**config.mk**
```make
export PLATFORM = ihp-sg13g2
export DESIGN_NAME = bin_to_bcd_loader
export DESIGN_NICKNAME = d
export VERILOG_FILES = /design/src/rtl/bin_to_bcd_loader.sv
export SDC_FILE = /design/constraint.sdc
export NUM_CORES = 1
export LEC_CHECK = 0
export BUFFER_PORTS_ARGS = -buffer_cell sg13g2_buf_4
export CORE_MARGIN = 24
export CORE_UTILIZATION = 47
export CTS_CLUSTER_DIAMETER = 50
export DETAILED_ROUTE_END_ITERATION = 16
export GPL_TIMING_DRIVEN = 0
export PLACE_DENSITY = 0.82
export SYNTH_ARGS = -nofsm -noshare
export SYNTH_HDL_FRONTEND = slang
export SYNTH_SLANG_ARGS = --single-unit
```
**constraint.sdc**
```tcl
create_clock -name clk -period 1 [get_ports clk]
set_input_delay 0.25 -clock clk [delete_from_list [all_inputs] [get_ports clk]]
set_output_delay 0.25 -clock clk [all_outputs]
set_load 0.01 [all_outputs]
```
**src/rtl/bin_to_bcd_loader.sv**
```systemverilog
// Sequential double-dabble binary-to-BCD converter that presets cascaded BCD counters via datain/loadN.
// Optional build macro BCD_SATURATE_EN: out-of-range inputs present all-9 digits instead of the truncated value.
module bin_to_bcd_loader #(
   parameter int BIN_WIDTH = 14,
   parameter int DIGITS    = 4
) (
   input  logic                  clk,
   input  logic                  reset,
   input  logic                  start,
   input  logic [BIN_WIDTH-1:0]  bin_in,
   output logic                  busy,
   output logic                  done,
   output logic                  loadN,
   output logic [4*DIGITS-1:0]   bcd_out,
   output logic                  overflow,
   output logic [1:0]            dbg_state
);

   localparam int BCD_W = 4 * DIGITS;
   localparam int CNT_W = $clog2(BIN_WIDTH + 1);
   localparam logic [CNT_W-1:0] CNT_INIT = CNT_W'(BIN_WIDTH);
   localparam logic [CNT_W-1:0] CNT_LAST = CNT_W'(1);

   function automatic logic [63:0] dec_max_f();
      logic [63:0] m;
      m = 64'd1;
      for (int d = 0; d < DIGITS; d++) begin
         m = m * 64'd10;
      end
      return m - 64'd1;
   endfunction

   localparam logic [63:0] DEC_MAX = dec_max_f();

   // Per-digit correction; the carry out of the top digit is dropped by the later shift.
   function automatic logic [BCD_W-1:0] add3_f(input logic [BCD_W-1:0] s);
      logic [BCD_W-1:0] r;
      r = s;
      for (int d = 0; d < DIGITS; d++) begin
         if (s[4*d +: 4] >= 4'd5) begin
            r[4*d +: 4] = s[4*d +: 4] + 4'd3;
         end
      end
      return r;
   endfunction

   typedef enum logic [1:0] {
      S_IDLE  = 2'd0,
      S_SHIFT = 2'd1,
      S_DONE  = 2'd2
   } state_t;

   state_t               r_state;
   state_t               w_next_state;
   logic [BIN_WIDTH-1:0] r_bin;
   logic [BCD_W-1:0]     r_scratch;
   logic [CNT_W-1:0]     r_cnt;
   logic [BCD_W-1:0]     r_bcd;
   logic                 r_overflow;
   logic                 r_ovf_pend;
   logic                 r_busy;
   logic                 r_done;
   logic                 r_load_n;
   logic [BCD_W-1:0]     w_adj;
   logic [BCD_W-1:0]     w_result;
   logic                 w_ovf;

   assign w_adj = add3_f(r_scratch);
   assign w_ovf = (64'(bin_in) > DEC_MAX);

`ifdef BCD_SATURATE_EN
   assign w_result = r_ovf_pend ? {DIGITS{4'h9}} : r_scratch;
`else
   assign w_result = r_scratch;
`endif

   always_ff @(posedge clk) begin
      if (reset) begin
         r_state <= S_IDLE;
      end else begin
         r_state <= w_next_state;
      end
   end

   always_comb begin
      w_next_state = r_state;
      case (r_state)
         S_IDLE:  if (start) w_next_state = S_SHIFT;
         S_SHIFT: if (r_cnt == CNT_LAST) w_next_state = S_DONE;
         S_DONE:  w_next_state = S_IDLE;
         default: w_next_state = S_IDLE;
      endcase
   end

   // busy covers the strobe cycle too, so it is registered one step behind the state.
   always_ff @(posedge clk) begin
      if (reset) begin
         r_bin      <= '0;
         r_scratch  <= '0;
         r_cnt      <= '0;
         r_bcd      <= '0;
         r_overflow <= 1'b0;
         r_ovf_pend <= 1'b0;
         r_busy     <= 1'b0;
         r_done     <= 1'b0;
         r_load_n   <= 1'b1;
      end else begin
         r_done   <= 1'b0;
         r_load_n <= 1'b1;
         case (r_state)
            S_IDLE: begin
               r_busy <= start;
               if (start) begin
                  r_bin      <= bin_in;
                  r_scratch  <= '0;
                  r_cnt      <= CNT_INIT;
                  r_ovf_pend <= w_ovf;
               end
            end
            S_SHIFT: begin
               r_busy               <= 1'b1;
               {r_scratch, r_bin}   <= {w_adj, r_bin} << 1;
               r_cnt                <= r_cnt - CNT_LAST;
            end
            S_DONE: begin
               r_busy     <= 1'b1;
               r_bcd      <= w_result;
               r_overflow <= r_ovf_pend;
               r_done     <= 1'b1;
               r_load_n   <= 1'b0;
            end
            default: r_busy <= 1'b0;
         endcase
      end
   end

   assign busy      = r_busy;
   assign done      = r_done;
   assign loadN     = r_load_n;
   assign bcd_out   = r_bcd;
   assign overflow  = r_overflow;
   assign dbg_state = r_state;

endmodule

```
==> impl_metrics.toml <==
[logic_synthesis]
yosysSeqAreaShare = 0.5494
synthCells = 314
avgSynthCellArea_um2 = 16.19
synth_seq_cells = 57
syn_area_um2 = 5084
ys_types = 25
synth_warnings = 1

[clocking]
clockRootBuffer = "buf_4"
clk_path_buf_depth = 2
cts_sinks = 57
hold_buffers = 0
clk_latency_ns = 0.33
cts_tree = "built"
path_clk_slew_ns = 0.03
htreeDepth = 4
cts_made_buffers = 17

[floorplanning]
initial_core_util = 0.4989
fp.dieH_um = 152.0
ios = 39
die_w_um = 152.0
fp.coreArea_um2 = 10190
rows = 26
dieArea_um2 = 23110
tapCellCount = 0

[route]
drtIter0Drc = 281
route.metal3.wl_um = 4485
first_pass_iters = 5
viasPerCell = 5.755
drc = 0
routed.top_layer = "Metal4"
vias = 2699
wl_metal2_um = 6089
metal4_length_um = 787
finalWirelength_um = 11360
drtAntennaViolNets = 0
wl_per_cell_um = 24.22

[worst_setup_path]
r2r_setup_slack_ns = -0.02
cp_max_fo = 8
crit_top_cell = "buf_8"
cp_data_arrival_time_ns = 1.21
crit_start = "dbg_state[0]"
reg2reg_to = "r_scratch[9]"
cpMaxStageDelayCell = "dfrbpq_2"
r2r-start = "dbg_state[0]"
reg2reg_depth = 7
cp_cell_sequence = "buf_8, nand2b_1, buf_8, or2_1, buf_2, buf_8, o21ai_1"
worstSetupStartpointType = "flop"
end_kind = "flop"
slowest_delay_ns = 0.20
crit_type = "flop to flop"
worstPathRequired_ns = 1.19

[power_and_ir_drop]
peakVddDrop_v = 0.01203
p_per_area_nw_per_um2 = 772.2
p_leak_nw = 246.5

[global_route]
antenna_found_initial = 0
grt-ovfl-total = 0
grt_pass1_wl_um = 17250
grt_max_degree = 17
track_usage = 0.06592
grt_pass1_vias = 2620

[timing]
rsz0062_at_grt = "yes"
setup_tns_ns = -0.02001
fmax_ghz = 0.9823
worst_pin_slew_ns = 0.1876
fin_crit_ns = 1.018
slew-limit-headroom = 0.9252
setup_viol = 2
skew_ns = 0.005223
finalCritPeriodShare = 1.018
finalMaxSlewViolations = 0
setup_ws_ns = -0.01805
drv_fanout = 1
hold_viol_final = 0

[hold_path]
hold_start = "bin_in[13]"
hold_class = "input port to flop"
hold_path_depth = 3
min_to = "r_ovf_pend"

[finish]
stdcell_area_um2 = 7290
drive_above_1_share = 0.2665
nets = 481
antennaDiodeCount = 0
area_growth_pct = 43.40

[run_status]
violations = "max-fanout violations, negative setup slack"
status = "complete, but fails checks"

[place]
portBuffers = 37
place.gp.congestion = 0.4862
postPlaceCellArea_um2 = 6165
dpl.hpwl_um = 7639

[job]
cap_violations = 0
## sequential cells by signal (all words and copies together), names as in the netlist
name / cells
loadN: 1
r_cnt: 4
r_bin: 14
done: 1
r_scratch: 16
bcd_out: 16
r_ovf_pend: 1
busy: 1
dbg_state: 2
overflow: 1
## cell type report
type,instances,area (um2)
buffer,15,266.7
clock buffer,17,391.9
clock inverter,7,38.10
fill,424,2899
inverter,26,143.3
multi-input combinational,212,2105
sequential,57,2796
tie,57,413.7
timing repair buffer,78,1136
## critical path: cells and delay by family (launching register included)
| kind | cells | cell delay [ns] |
|---|---|---|
| compound gates | 1 | 0.10 |
| flops | 1 | 0.20 |
| buf+inv | 4 | 0.38 |
| simple gates | 2 | 0.21 |
## cell usage after synthesis
library cell,count,area [um2]
dfrbpq_1,57,2792
tiehi,1,7.258
buf_1,4,29.03
a221oi_1,1,14.52
and2_1,2,18.14
a22oi_1,25,271.2
nand2_2,8,87.09
a21oi_1,22,199.6
or2_1,8,72.58
nor3_1,6,54.43
nor2_2,1,10.89
a21o_1,1,12.70
a21oi_2,2,29.03
buf_2,7,63.50
o21ai_1,25,226.8
buf_4,5,72.58
nand2b_1,3,27.22
nand3_1,7,63.50
inv_1,26,141.5
nor2b_1,2,18.14
buf_8,2,47.17
nor4_1,17,185.1
nor2_1,67,486.3
xnor2_1,6,87.09
nand2_1,9,65.32
## report_power, final
part / switching [W] / internal (W) / total, W
Sequential: 0.0000481 / 0.00319 / 0.00324
Combinational: 0.000252 / 0.000237 / 0.000489
Clock: 0.000678 / 0.00122 / 0.00190
## cell families (layout without fill, tap and decap cells)
family,count (synthesis),count (layout),synth area share
AND/OR/NAND/NOR,130,130,0.2142
AO/OA/AOI/OAI,76,76,0.1483
flip-flops,57,57,0.5494
buffers and inverters,44,143,0.06961
XOR/XNOR,6,6,0.01713
other,1,57,0.001428
## worst max path at each step
stage	to	slack, ns	cells past startpoint
final	r_scratch[9]	-0.02	7
after CTS	r_scratch[6]	-0.04	8
after global placement	bcd_out[11]	-0.1	6
after floorplan	r_bin[0]	0.05	5
after detailed placement	bcd_out[2]	-0.56	10
after global routing	r_scratch[9]	-0.07	7
## what timing repair did
item	CTS	global route
gates cloned	0	0
hold endpoints to repair	0	0
endpoints found under the setup margin	57	51
pin swaps	24	15
resized for setup	54	27
setup buffers	14	11
## placed cells by master, fill, tap and decap left out, types with 22 or more instances in the layout
cell      synthesis  routed
buf_4             5      43
tiehi             1      57
dfrbpq_1         57      55
inv_1            26      32
buf_8             2      29
a21oi_1          22      22
a22oi_1          25      25
o21ai_1          25      25
buf_1             4      22
nor2_1           67      60
## layer usage
layer | vias to the layer above | track usage
Metal1 | 1363 | -
Metal2 | 1219 | 0.1759
Metal3 | 117 | 0.09396
Metal4 | 0 | 0.003869
Metal5 | - | 0
## per-stage QoR
stage / setup slack [ns] / total power, W / hold slack (ns) / std cells / util
floorplan: 0.05099 / 0.003476 / 0.2614 / 370 / -
global placement: -0.09928 / 0.003574 / 0.2956 / 407 / 0.5915
detailed placement: -0.5565 / 0.003602 / 0.2971 / 426 / 0.6051
CTS: -0.03600 / 0.005594 / 0.09745 / 461 / 0.6896
global route: -0.06786 / 0.005818 / 0.08606 / 469 / 0.7155
finish: -0.01805 / 0.005629 / 0.1110 / 469 / 0.7155
Note: power is estimated with default switching activity, not from simulation.
